This design was run with a modified .lib file in place of the original IHP SG13G2 PDK's. Gate delays, capacitances and power were changed (see the excerpt below), so these are not the results of the original IHP SG13G2. The PDK's .lef, .gds and wire RC files are unchanged.

==> src/rtl/fifo_pop_arbiter.sv <==
// Round-robin pop from NUM_IN input FIFOs; each word is routed to one of NUM_OUT output
// FIFOs by its destination field, two cycles after the pop.
module fifo_pop_arbiter #(
   parameter int WIDTH     = 12,
   parameter int NUM_IN    = 4,
   parameter int NUM_OUT   = 4,
   parameter int DEST_BITS = 2,
   parameter int DEST_LSB  = 10
) (
   input  logic                    clk,
   input  logic                    reset,
   input  logic [NUM_IN-1:0]       fifo_empty,
   input  logic [NUM_IN*WIDTH-1:0] fifo_data,
   output logic [NUM_IN-1:0]       pop,
   input  logic [NUM_OUT-1:0]      out_alm_full,
   output logic [NUM_OUT-1:0]      push_out,
   output logic [WIDTH-1:0]        data_out,
   output logic                    idle
);
   localparam int IDX_W = (NUM_IN > 1) ? $clog2(NUM_IN) : 1;

   logic [IDX_W-1:0]   last_gnt_reg;
   logic [IDX_W-1:0]   sel1_reg;
   logic               v1_reg;
   logic               v2_reg;
   logic [NUM_OUT-1:0] push_reg;
   logic [WIDTH-1:0]   data_reg;

   logic [WIDTH-1:0]   in_word [NUM_IN];
   logic [IDX_W-1:0]   cand_idx [NUM_IN];
   logic               stall;
   logic               gnt_valid;
   logic               grant;
   logic [IDX_W-1:0]   gnt_idx;
   logic [WIDTH-1:0]   rd_word;
   logic [NUM_OUT-1:0] dest_onehot;

   // cand_idx[k] is the (k+1)-th input after the last grant, wrapping modulo NUM_IN.
   genvar gi;
   generate
      for (gi = 0; gi < NUM_IN; gi++) begin : g_in
         assign in_word[gi]  = fifo_data[gi*WIDTH +: WIDTH];
         assign cand_idx[gi] = IDX_W'((int'(last_gnt_reg) + gi + 1) % NUM_IN);
      end
   endgenerate

   // Scan farthest candidate first so the nearest eligible one is the last to win.
   always_comb begin
      gnt_valid = 1'b0;
      gnt_idx   = last_gnt_reg;
      for (int k = NUM_IN - 1; k >= 0; k--) begin
         if (!fifo_empty[cand_idx[k]]) begin
            gnt_valid = 1'b1;
            gnt_idx   = cand_idx[k];
         end
      end
   end

   // Destination is unknown before the read, so any almost-full output blocks all pops.
   assign stall = |out_alm_full;
   assign grant = gnt_valid && !stall && !reset;

   always_comb begin
      pop = '0;
      if (grant) begin
         pop[gnt_idx] = 1'b1;
      end
   end

   assign rd_word     = in_word[sel1_reg];
   assign dest_onehot = NUM_OUT'(1) << rd_word[DEST_LSB +: DEST_BITS];

   always_ff @(posedge clk) begin
      if (reset) begin
         last_gnt_reg <= IDX_W'(NUM_IN - 1);
         sel1_reg     <= '0;
         v1_reg       <= 1'b0;
         v2_reg       <= 1'b0;
         push_reg     <= '0;
         data_reg     <= '0;
      end else begin
         v1_reg <= grant;
         if (grant) begin
            last_gnt_reg <= gnt_idx;
            sel1_reg     <= gnt_idx;
         end
         v2_reg   <= v1_reg;
         push_reg <= v1_reg ? dest_onehot : '0;
         if (v1_reg) begin
            data_reg <= rd_word;
         end
      end
   end

   assign push_out = push_reg;
   assign data_out = data_reg;
   assign idle     = reset || ((pop == '0) && !v1_reg && !v2_reg);

endmodule

==> config.mk <==
export PLATFORM = ihp-sg13g2
export DESIGN_NAME = fifo_pop_arbiter
export DESIGN_NICKNAME = d
export VERILOG_FILES = /design/src/rtl/fifo_pop_arbiter.sv
export SDC_FILE = /design/constraint.sdc
export NUM_CORES = 1
export LEC_CHECK = 0
export ABC_AREA = 1
export BUFFER_PORTS_ARGS = -buffer_cell sg13g2_buf_1
export CAP_MARGIN = 20
export CORE_MARGIN = 20
export CORE_UTILIZATION = 44
export DETAILED_ROUTE_END_ITERATION = 16
export GPL_TIMING_DRIVEN = 0
export LIB_FILES = /design/modified/sg13g2_stdcell_typ_1p20V_25C.lib
export PLACE_DENSITY = 0.76
export SLEW_MARGIN = 10
export SYNTH_ARGS = -nofsm -noshare
export SYNTH_HDL_FRONTEND = slang
export SYNTH_SLANG_ARGS = --single-unit
==> constraint.sdc <==
create_clock -name clk -period 1.2 [get_ports clk]
set_input_delay 0.24 -clock clk [delete_from_list [all_inputs] [get_ports clk]]
set_output_delay 0.24 -clock clk [all_outputs]
set_load 0.02 [all_outputs]
==> ihp-sg13g2_excerpts/config.mk <==
# From ihp-sg13g2/config.mk (excerpt)
# A value set with ?= is a default, which the design's own settings replace.
export DONT_USE_CELLS += \
sg13g2_lgcp_1 \
sg13g2_sighold \
sg13g2_slgcp_1 \
sg13g2_dfrbp_2
export MIN_ROUTING_LAYER    ?= Metal2
export MAX_ROUTING_LAYER    ?= Metal5
==> ihp-sg13g2_excerpts/tech.lef <==
# From ihp-sg13g2/lef/sg13g2_tech.lef (excerpt)
LAYER Metal1
  TYPE ROUTING ;
  DIRECTION HORIZONTAL ;
  PITCH 0.42 ;
  WIDTH 0.16 ;
END Metal1
LAYER Metal2
  TYPE ROUTING ;
  DIRECTION VERTICAL ;
  PITCH 0.48 ;
  WIDTH 0.20 ;
END Metal2
LAYER Metal3
  TYPE ROUTING ;
  DIRECTION HORIZONTAL ;
  PITCH 0.42 ;
  WIDTH 0.20 ;
END Metal3
LAYER Metal4
  TYPE ROUTING ;
  DIRECTION VERTICAL ;
  PITCH 0.48 ;
  WIDTH 0.20 ;
END Metal4
LAYER Metal5
  TYPE ROUTING ;
  DIRECTION HORIZONTAL ;
  PITCH 0.42 ;
  WIDTH 0.20 ;
END Metal5
# From ihp-sg13g2/lef/sg13g2_stdcell.lef (excerpt)
SITE CoreSite
  CLASS CORE ;
  SIZE 0.48 BY 3.78 ;
END CoreSite
==> ihp-sg13g2_excerpts/setRC.tcl <==
# From ihp-sg13g2/setRC.tcl (excerpt)
# kohm/um and pF/um, for estimates until the routed wires are extracted.
set_layer_rc -layer Metal2 -resistance 2.53519E-03 -capacitance 1.69121E-04
set_layer_rc -layer Metal3 -resistance 1.54329E-03 -capacitance 1.82832E-04
set_layer_rc -layer Metal4 -resistance 6.31424E-04 -capacitance 1.66454E-04
set_layer_rc -layer Metal5 -resistance 6.84051E-04 -capacitance 8.57431E-05
set_wire_rc -signal -resistance 2.07259E-03 -capacitance 1.73072E-04
set_wire_rc -clock -resistance 2.48603E-03 -capacitance 1.44812E-04
==> ihp-sg13g2_excerpts/modified/cells.lib <==
/* modified .lib (not the original values) */
/* Excerpt of the modified library that the flow read. Cells: for some kinds of gate, the type with
   the most instances after synthesis. Some cells of the worst setup path after layout are included.
   Delay tables are given for some arcs of that path, cut to the rows and columns near its slews and
   loads. Of an arc's conditions, only those that set its delay on the path are kept. Further tables
   are examples, with their first few index points only. Other cells, attributes and tables are
   omitted. */
/* /design/modified/sg13g2_stdcell_typ_1p20V_25C.lib (modified) */
library (sg13g2_stdcell_typ_1p20V_25C) {
  delay_model : table_lookup;
  capacitive_load_unit (1,pf);
  leakage_power_unit : "1pW";
  time_unit : "1ns";
  voltage_unit : "1V";
  nom_voltage : 1.2;
  power_lut_template (POWER_7x7ds1) {
    variable_1 : input_transition_time;
    variable_2 : total_output_net_capacitance;
  }
  lu_table_template (TIMING_DELAY_7x7ds1) {
    variable_1 : input_net_transition;
    variable_2 : total_output_net_capacitance;
  }
  power_lut_template (passive_POWER_7x1ds1) {
    variable_1 : input_transition_time;
  }
  cell (sg13g2_a21oi_1) {
    area : 9.072;
    cell_leakage_power : 151.11;
    pin (Y) {
      direction : "output";
      function : "!((A1*A2)+B1)";
      max_capacitance : 0.3;
      timing () {
        related_pin : "A1";
        timing_sense : negative_unate;
        timing_type : combinational;
        cell_rise (TIMING_DELAY_7x7ds1) {
          index_1 ("0.0186, 0.0966");
          index_2 ("0.001, 0.0234");
          values ( \
            "0.0605142, 0.230527", \
            "0.0937157, 0.272399" \
          );
        }
      }
      internal_power () {
        related_pin : "B1";
        rise_power (POWER_7x7ds1) {
          index_1 ("0.0186, 0.0966");
          index_2 ("0.001, 0.0234");
          values ( \
            "0.00332922, 0.00399347", \
            "0.00324097, 0.00362402" \
          );
        }
      }
    }
    pin (A1) {
      direction : "input";
      capacitance : 0.00370712;
    }
    pin (A2) {
      direction : "input";
      capacitance : 0.00375087;
    }
    pin (B1) {
      direction : "input";
      capacitance : 0.0035403;
    }
  }
  cell (sg13g2_buf_1) {
    area : 7.2576;
    cell_leakage_power : 167.682;
    pin (X) {
      direction : "output";
      function : "A";
      max_capacitance : 0.3;
    }
    pin (A) {
      direction : "input";
      capacitance : 0.0024671;
    }
  }
  cell (sg13g2_buf_16) {
    area : 45.36;
    pin (X) {
      direction : "output";
      function : "A";
      max_capacitance : 4.8;
      timing () {
        related_pin : "A";
        timing_sense : positive_unate;
        timing_type : combinational;
        cell_fall (TIMING_DELAY_7x7ds1) {
          index_1 ("0.0186, 0.0966");
          index_2 ("0.001, 0.3744");
          values ( \
            "0.0997342, 0.204705", \
            "0.158248, 0.265263" \
          );
        }
      }
    }
    pin (A) {
      direction : "input";
      capacitance : 0.0185844;
    }
  }
  cell (sg13g2_buf_8) {
    area : 23.5872;
    pin (X) {
      direction : "output";
      function : "A";
      max_capacitance : 2.4;
      timing () {
        related_pin : "A";
        timing_sense : positive_unate;
        timing_type : combinational;
        cell_rise (TIMING_DELAY_7x7ds1) {
          index_1 ("0.0186, 0.0966");
          index_2 ("0.001, 0.1872");
          values ( \
            "0.0882752, 0.203363", \
            "0.148012, 0.264958" \
          );
        }
        cell_fall (TIMING_DELAY_7x7ds1) {
          index_1 ("0.0186, 0.0966, 0.174");
          index_2 ("0.001, 0.1872");
          values ( \
            "0.0996045, 0.203163", \
            "0.158313, 0.263783", \
            "0.1974, 0.306289" \
          );
        }
      }
    }
    pin (A) {
      direction : "input";
      capacitance : 0.0093367;
    }
  }
  cell (sg13g2_dfrbpq_1) {
    area : 48.9888;
    cell_leakage_power : 638.145;
    pin (Q) {
      direction : "output";
      function : "IQ";
      max_capacitance : 0.3;
    }
    pin (CLK) {
      direction : "input";
      capacitance : 0.0025758;
      internal_power () {
        rise_power (passive_POWER_7x1ds1) {
          index_1 ("0.0186, 0.0966, 0.174");
          values ( \
            "0.0113782, 0.0109803, 0.0110075" \
          );
        }
      }
    }
    pin (D) {
      direction : "input";
      capacitance : 0.00132025;
    }
    pin (RESET_B) {
      direction : "input";
      capacitance : 0.00473059;
    }
    ff (IQ,IQN) {
      clear : "RESET_B'";
      clocked_on : "CLK";
      next_state : "D";
    }
  }
  cell (sg13g2_dfrbpq_2) {
    area : 50.8032;
    pin (Q) {
      direction : "output";
      function : "IQ";
      max_capacitance : 0.6;
      timing () {
        related_pin : "CLK";
        timing_sense : non_unate;
        timing_type : rising_edge;
        cell_fall (TIMING_DELAY_7x7ds1) {
          index_1 ("0.0186, 0.0966");
          index_2 ("0.001, 0.0468, 0.078");
          values ( \
            "0.158456, 0.217711, 0.251017", \
            "0.194154, 0.25334, 0.286682" \
          );
        }
      }
    }
    pin (CLK) {
      direction : "input";
      capacitance : 0.00258453;
    }
    pin (D) {
      direction : "input";
      capacitance : 0.00132365;
    }
    pin (RESET_B) {
      direction : "input";
      capacitance : 0.00477157;
    }
    ff (IQ,IQN) {
      clear : "RESET_B'";
      clocked_on : "CLK";
      next_state : "D";
    }
  }
  cell (sg13g2_inv_1) {
    area : 5.4432;
    cell_leakage_power : 48.5125;
    pin (Y) {
      direction : "output";
      function : "!(A)";
      max_capacitance : 0.3;
      timing () {
        related_pin : "A";
        timing_sense : negative_unate;
        timing_type : combinational;
        cell_rise (TIMING_DELAY_7x7ds1) {
          index_1 ("0.0186, 0.0966, 0.174");
          index_2 ("0.001, 0.0234, 0.039");
          values ( \
            "0.0263228, 0.108668, 0.164015", \
            "0.0509868, 0.163045, 0.220598", \
            "0.0633079, 0.206118, 0.270383" \
          );
        }
      }
    }
    pin (A) {
      direction : "input";
      capacitance : 0.00278143;
    }
  }
  cell (sg13g2_mux2_1) {
    area : 18.144;
    cell_leakage_power : 248.802;
    pin (X) {
      direction : "output";
      function : "(!S*A0)+(S*A1)";
      max_capacitance : 0.3;
      timing () {
        related_pin : "A0";
        timing_sense : positive_unate;
        timing_type : combinational;
        cell_rise (TIMING_DELAY_7x7ds1) {
          index_1 ("0.0186, 0.0966");
          index_2 ("0.001, 0.0234, 0.039");
          values ( \
            "0.0863164, 0.163473, 0.211971", \
            "0.125117, 0.202637, 0.251241" \
          );
        }
      }
    }
    pin (A0) {
      direction : "input";
      capacitance : 0.00328105;
    }
    pin (A1) {
      direction : "input";
      capacitance : 0.00340384;
    }
    pin (S) {
      direction : "input";
      capacitance : 0.00595937;
    }
  }
  cell (sg13g2_nand2_1) {
    area : 7.2576;
    cell_leakage_power : 59.3093;
    pin (Y) {
      direction : "output";
      function : "!(A*B)";
      max_capacitance : 0.3;
    }
    pin (A) {
      direction : "input";
      capacitance : 0.00253962;
    }
    pin (B) {
      direction : "input";
      capacitance : 0.00262075;
    }
  }
  cell (sg13g2_nand2_2) {
    area : 10.8864;
    pin (Y) {
      direction : "output";
      function : "!(A*B)";
      max_capacitance : 0.6;
      timing () {
        related_pin : "A";
        timing_sense : negative_unate;
        timing_type : combinational;
        cell_fall (TIMING_DELAY_7x7ds1) {
          index_1 ("0.0186, 0.0966, 0.174");
          index_2 ("0.001, 0.0468, 0.078");
          values ( \
            "0.0377522, 0.174742, 0.26518", \
            "0.0661833, 0.231044, 0.32258", \
            "0.0822248, 0.279946, 0.377098" \
          );
        }
      }
    }
    pin (A) {
      direction : "input";
      capacitance : 0.00492063;
    }
    pin (B) {
      direction : "input";
      capacitance : 0.00502755;
    }
  }
  cell (sg13g2_nor2_1) {
    area : 7.2576;
    cell_leakage_power : 63.8511;
    pin (Y) {
      direction : "output";
      function : "!(A+B)";
      max_capacitance : 0.3;
      internal_power () {
        related_pin : "B";
        rise_power (POWER_7x7ds1) {
          index_1 ("0.0186, 0.0966");
          index_2 ("0.001, 0.0234, 0.039");
          values ( \
            "0.00343525, 0.00407778, 0.00408163", \
            "0.00330696, 0.00368824, 0.00374286" \
          );
        }
      }
    }
    pin (A) {
      direction : "input";
      capacitance : 0.00310149;
    }
    pin (B) {
      direction : "input";
      capacitance : 0.00297744;
    }
  }
  cell (sg13g2_nor2_2) {
    area : 10.8864;
    pin (Y) {
      direction : "output";
      function : "!(A+B)";
      max_capacitance : 0.3;
      timing () {
        related_pin : "A";
        timing_sense : negative_unate;
        timing_type : combinational;
        cell_rise (TIMING_DELAY_7x7ds1) {
          index_1 ("0.0186, 0.0966, 0.174, 0.3294");
          index_2 ("0.001, 0.0234, 0.039");
          values ( \
            "0.044122, 0.118947, 0.169747", \
            "0.0702555, 0.153326, 0.205017", \
            "0.0835412, 0.180018, 0.234724", \
            "0.0992783, 0.222301, 0.285223" \
          );
        }
      }
    }
    pin (A) {
      direction : "input";
      capacitance : 0.00591939;
    }
    pin (B) {
      direction : "input";
      capacitance : 0.00571641;
    }
  }
  cell (sg13g2_o21ai_1) {
    area : 9.072;
    cell_leakage_power : 107.644;
    pin (Y) {
      direction : "output";
      function : "!((A1+A2)*B1)";
      max_capacitance : 0.3;
      timing () {
        related_pin : "A1";
        timing_sense : negative_unate;
        timing_type : combinational;
        cell_rise (TIMING_DELAY_7x7ds1) {
          index_1 ("0.0186, 0.0966, 0.174");
          index_2 ("0.001, 0.0234, 0.039");
          values ( \
            "0.0922413, 0.308605, 0.456758", \
            "0.131581, 0.353324, 0.501867", \
            "0.15716, 0.391596, 0.540683" \
          );
        }
      }
    }
    pin (A1) {
      direction : "input";
      capacitance : 0.00330412;
    }
    pin (A2) {
      direction : "input";
      capacitance : 0.00327379;
    }
    pin (B1) {
      direction : "input";
      capacitance : 0.00314544;
    }
  }
  cell (sg13g2_tiehi) {
    area : 7.2576;
    cell_leakage_power : 51.0982;
    pin (L_HI) {
      direction : "output";
      function : "1";
    }
  }
  cell (sg13g2_xnor2_1) {
    area : 14.5152;
    cell_leakage_power : 149.971;
    pin (Y) {
      direction : "output";
      function : "!(A^B)";
      max_capacitance : 0.3;
      timing () {
        related_pin : "B";
        timing_sense : positive_unate;
        timing_type : combinational;
        when : "A";
        cell_fall (TIMING_DELAY_7x7ds1) {
          index_1 ("0.0186, 0.0966, 0.174");
          index_2 ("0.001, 0.0234, 0.039");
          values ( \
            "0.0877667, 0.199092, 0.276711", \
            "0.126829, 0.241098, 0.318985", \
            "0.152193, 0.267873, 0.345733" \
          );
        }
      }
    }
    pin (A) {
      direction : "input";
      capacitance : 0.00562179;
    }
    pin (B) {
      direction : "input";
      capacitance : 0.00508831;
    }
  }
}
Results with the modified .lib:
# Word level (Yosys, flattened, before mapping)
# Index checks and enable logic that the tools add are counted.
[word_totals]
ff_bits = 22
output_inout_bits = 21
[classes]
n_reduce_logical = 13
n_bitwise = 2
magnitude_cmp = 7
addsub = 6
muxes = 22
shift = 1
[op_table]
columns = ["op", "n"]
rows = [
  ["binary-select mux 12 bit (select 2 bit)", 1],
  ["two-way mux 12 bit", 2],
  ["less-than comparator 2 x 3 -> 1 bit (second input constant)", 5],
  ["two-way mux 1 bit", 9],
  ["adder 2 x 1 -> 2 bit (second input constant)", 4],
  ["binary-select mux 1 bit (select 2 bit)", 4],
  ["two-way mux 2 bit", 4],
  ["logical AND 1 bit", 5],
  ["adder 2 bit (second input constant)", 2],
  ["zero test 1 bit", 4],
  ["zero test 4 bit", 1],
  ["two-way mux 4 bit", 1],
  ["OR reduction 4 bit", 1],
  ["left shift 1 x 2 -> 4 bit (first input constant)", 1],
  [">= comparator 3 bit (second input constant)", 1],
  ["NOT 2 -> 3 bit", 1],
  ["demux 1 bit (select 2 bit)", 1],
  [">= comparator 2 x 1 -> 1 bit (second input constant)", 1],
  ["OR reduction 2 bit", 1],
  ["logical OR 1 bit", 1],
  ["NOT 1 bit", 1],
]

# Logic depth before layout (Yosys ltp)
[depth]
ltp_word = 17
depth_mapped = 12
mapped_depth_nobuf = 12

# Worst setup path before layout
# Ideal clock, no wire load.
[synth_timing]
kind = "register to output"
startpoint = "register last_gnt_reg[0]"
endpoint = "output pop[1]"
arrival_ns = 1.185
slack_ns = -0.225
n_path_buf = 1
path_stages_with_launch = 10
path_cell_list = "dfrbpq_1 -> buf_8 -> xor2_1 -> nor2_2 -> nor2_2 -> nor2b_2 -> nor3_2 -> nor2_2 -> nand2_2 -> nor2_1"
[synth_between]
elab_chain_len = 13
[synth_rtl]
columns = ["element", "line", "rtl"]
rows = [
  ["start: declaration", "22", "logic [IDX_W-1:0] last_gnt_reg;"],
  ["start signal: assignment", "75", "last_gnt_reg <= IDX_W'(NUM_IN - 1);"],
  ["start signal: assignment", "84", "last_gnt_reg <= gnt_idx;"],
  ["adder 2 bit", "43", "assign cand_idx[gi] = IDX_W'((int'(last_gnt_reg) + gi + 1) % NUM_IN);"],
  ["adder 2 x 1 -> 2 bit", "43", ""],
  ["binary-select mux 1 bit (select 2 bit)", "52", "if (!fifo_empty[cand_idx[k]]) begin"],
  ["two-way mux 1 bit (implied by the code)", "52", ""],
  ["two-way mux 2 bit (4 in a row)", "52", ""],
  ["less-than comparator 2 x 3 -> 1 bit (implied by the code) or >= comparator 2 x 1 -> 1 bit (tied branches)", "66", "pop[gnt_idx] = 1'b1;"],
  ["logical AND 1 bit (implied by the code)", "66", ""],
  ["two-way mux 1 bit (implied by the code)", "66", ""],
  ["demux 1 bit (select 2 bit)", "66", ""],
  ["two-way mux 4 bit *", "65", "if (grant) begin"],
  ["end: declaration", "14", "output logic [NUM_IN-1:0] pop,"],
]
# Every way passes the cells marked *; elsewhere a longest branch is shown, timed or not. The select of a mux whose other input is x is not followed.

# Final worst setup path
# Same ends and word-level chain as after synthesis.

# The excerpt's cells in the synthesized netlist
[synth_cells_by_type]
columns = ["cell_type", "n", "area_um2"]
rows = [
  ["nor2_1", 66, 479.0],
  ["a21oi_1", 26, 235.9],
  ["dfrbpq_1", 22, 1077.8],
  ["nor2_2", 13, 141.5],
  ["nand2_1", 12, 87.1],
  ["mux2_1", 10, 181.4],
  ["inv_1", 10, 54.4],
  ["buf_1", 5, 36.3],
  ["nand2_2", 3, 32.7],
  ["buf_8", 2, 47.2],
  ["o21ai_1", 2, 18.1],
  ["xnor2_1", 1, 14.5],
  ["tiehi", 1, 7.3],
  ["other types (13)", 39, 379.2],
  ["all cells", 212, 2792.3],
]

# Slew, load and delay along the final worst setup path
# With extracted wires. A load is pins plus wire; the timer also models wire resistance, so a delay can differ from the table's value at that load.
[layout_path_start]
kind = "register to output"
launch_clock_arrival_ns = 0.3197
[layout_path_arcs]
columns = ["cell_type", "pins", "edge_in_out", "input_wire_delay_ns", "input_transition_ns", "output_load_pF", "arc_delay_ns", "t_out_ns"]
rows = [
  ["dfrbpq_2", "CLK to Q", "rise to fall", 0.0000, 0.0675, 0.0135, 0.1969, 0.5167],
  ["buf_8", "A to X", "fall to fall", 0.0001, 0.0321, 0.0293, 0.1255, 0.6422],
  ["buf_16", "A to X", "fall to fall", 0.0004, 0.0415, 0.0408, 0.1281, 0.7707],
  ["xnor2_1", "B to Y", "fall to fall", 0.0005, 0.0379, 0.0098, 0.1415, 0.9127],
  ["nand2_1", "B to Y", "fall to rise", 0.0000, 0.1027, 0.0123, 0.1293, 1.0420],
  ["nand2_2", "A to Y", "rise to fall", 0.0000, 0.1010, 0.0175, 0.1271, 1.1692],
  ["nor2_2", "A to Y", "fall to rise", 0.0002, 0.1004, 0.0104, 0.1059, 1.2752],
  ["nor2_2", "B to Y", "rise to fall", 0.0001, 0.0727, 0.0078, 0.0511, 1.3264],
  ["nor2_2", "A to Y", "fall to rise", 0.0001, 0.0332, 0.0103, 0.0807, 1.4072],
  ["nand2_2", "A to Y", "rise to fall", 0.0002, 0.0696, 0.0182, 0.1143, 1.5217],
  ["nor2_2", "A to Y", "fall to rise", 0.0004, 0.1131, 0.0126, 0.1174, 1.6396],
  ["buf_8", "A to X", "rise to rise", 0.0002, 0.0839, 0.0253, 0.1534, 1.7931],
]
[layout_capture]
arrival_ns = 1.7936
required_time_ns = 0.9600
slack_ns = -0.8336

Results with the modified .lib:
==> reports/results.ini <==
[route]
routed-wl-metal4_microns = 223
drc = 0
wl_per_cell_microns = 22.90
dr.pass1.iters = 4
route.metal3.wl_microns = 3870
drt_iter0_markers = 62
via_count = 1735
wl_metal2_microns = 3876
ant_nets = 0
via_per_inst = 4.986
wirelength_microns = 7970

[clocking]
insertion_delay_ns = 0.32
clock_path_buffers = 2
cts_buffers = 5
cts_root_buf = buf_4
clk_pin_slew_ns = 0.07
cts_tree = done
htree_levels = 2
cts_sinks = 22

[sta]
fmax_ghz = 0.4917
max_slew_margin_pct = 90.36
period_minus_slack_ns = 2.034
fin_crit_sh_pct = 169.5
drv_slew = 0
grt_setup_unrepaired = true
worstMarginPinSlew_ns = 0.2417
fin_skew_ns = 0.004796
setup_violations = 16
final_hold_viol_count = 0
timing.hold.ws_ns = 0.2753
layout_setup_ws_ns = -0.8336
drv_fanout = 0

[logic_synthesis]
synth_comb_area_leader = simple AND/OR/NAND/NOR gates
ys_dominant_reg_cell = dfrbpq_1
synth.yosys.seq_area_share_pct = 38.60
synthSimpleGateAreaFrac_pct = 36.84
synth_compound_area_share_pct = 9.485
synth_warnings = 1
yosysUniqueCellTypes = 26
avgSynthCellArea_sq_um = 13.17
syn_area_sq_um = 2792
syn-instance-count = 212
synthXorXnorAreaFrac_pct = 1.040
muxShareOfSynthArea_pct = 6.498
synth_seq_cells = 22

[cells_and_area]
largest_register_ffs = 12
nets = 405
final_cell_mix = buf_1 (93), nor2_1 (45), nor2_2 (34)
final_common_cell = buf_1
drive_above_1_share_pct = 33.62
n_fill_cell = 274
synthToLayoutAreaGrowth_pct = 61.34
insertedDiodeCount = 0

[floorplan]
die_h_microns = 119.7
n_tap_cell = 0
rows = 20
die-area_sq_um = 14320
pin_count = 79
start_util_pct = 46.64
die_w_microns = 119.7
core_area_sq_um = 5988

[worst_setup_path]
critPathCaptureType = primary output
cp_data_required_time_ns = 0.96
path_max_fanout = 7
cp-start-kind = flip-flop
critPathKind = reg -> out
cp.arrival_ns = 1.79

[placed_design]
place_hpwl_microns = 6159
place_congestion = 0.5771
portBuffers = 78

[pwr]
leakagePower_nw = 135.6
peakVddDrop_v = 0.002035
total_power_mw = 1.647
powerDensity_nw_per_um2 = 365.6

[grt]
grt_pass1_wl_microns = 12000
grt_max_degree = 9
antenna_found_initial = 0
grt_pass1_vias = 1816
grtUsageTotal_pct = 7.665
grt-ovfl-total = 0

[min_path]
hp-class = in -> reg

[run_status]
violations = setup timing
outcome = complete, but fails checks

[run]
drv_cap = 0

==> what timing repair did <==
item,4_1_cts,5_1_grt
endpoints found under the setup margin,26,26
setup buffers,17,4
resized for setup,79,31
hold buffers,0,0
pin swaps,18,17
==> worst max-delay path: stages (launching register included) <==
cell and delay, ns:
dfrbpq_2 0.20, buf_8 0.13, buf_16 0.13, xnor2_1 0.14, nand2_1 0.13, nand2_2 0.13
nor2_2 0.11, nor2_2 0.05, nor2_2 0.08, nand2_2 0.11, nor2_2 0.12, buf_8 0.15
==> area by class of cell <==
type / instances / area [sq um] / area share [%]
clock inverters: 2 / 10.89 / 0.2416
tie cells: 22 / 159.7 / 3.544
clock buffers: 6 / 79.83 / 1.772
repair buffers: 108 / 1036 / 23.00
inverters: 14 / 108.9 / 2.416
multi-input cells: 165 / 1796 / 39.87
plain buffers: 9 / 230.4 / 5.115
flip-flops and latches: 22 / 1083 / 24.04
==> synth_stat cells (2+ instances only) <==
cell type	n	area share [%]
nor2_2	13	5.1
nor2b_2	2	0.91
buf_1	5	1.3
nand2_1	12	3.1
dfrbpq_1	22	39
mux2_1	10	6.5
o21ai_1	2	0.65
buf_2	2	0.65
nand2_2	3	1.2
nand2b_1	2	0.65
a21oi_1	26	8.4
inv_2	3	0.78
nor2_1	66	17
nor3_1	17	5.5
nor2b_1	6	1.9
inv_1	10	1.9
buf_8	2	1.7
==> power by group <==
part | internal [mW] | switching [mW] | total, mW
registers | 1.02 | 0.00652 | 1.02
logic | 0.156 | 0.140 | 0.296
clock network | 0.171 | 0.156 | 0.328
==> metrics by stage <==
| step | instances | setup slack [ns] | area (sq um) | util, % | TNS (ns) |
|---|---|---|---|---|---|
| after floorplan | 233 | -0.1745 | 2968 | - | -0.6863 |
| after global placement | 311 | -0.4468 | 3534 | 59.03 | -3.559 |
| after detailed placement | 320 | -0.7411 | 3600 | 60.12 | -10.78 |
| after CTS | 345 | -0.7948 | 4347 | 72.61 | -6.169 |
| after global routing | 348 | -0.9558 | 4505 | 75.24 | -8.685 |
| final | 348 | -0.8336 | 4505 | 75.24 | -6.704 |
==> metal layers <==
layer | track usage (%) | up-vias | share of wire [%]
Metal4 | 0 | 0 | 2.8
Metal2 | 18.49 | 737 | 49
Metal3 | 12.85 | 51 | 49
Metal5 | 0 | - | 0
Metal1 | - | 947 | -
==> path summary, 6_finish.rpt <==
kind	startpoint	end	slack [ns]	cells after the start
worst max-delay path	last_gnt_reg[0]	pop[1]	-0.83	11
worst max register to register	last_gnt_reg[0]	sel1_reg[1]	-0.66	14
worst min register to register	data_out[10]	data_out[10]	0.33	2
worst min-delay path	reset	data_out[10]	0.28	2
==> kinds of logic after synthesis <==
| kind of cell | after synthesis |
|---|---|
| buffers and inverters | 24 |
| XOR/XNOR | 2 |
| AND/OR/NAND/NOR | 124 |
| other | 1 |
| flip-flops | 22 |
| multiplexers | 10 |
| AO/OA/AOI/OAI | 29 |
(Power assumes the default switching activity.)
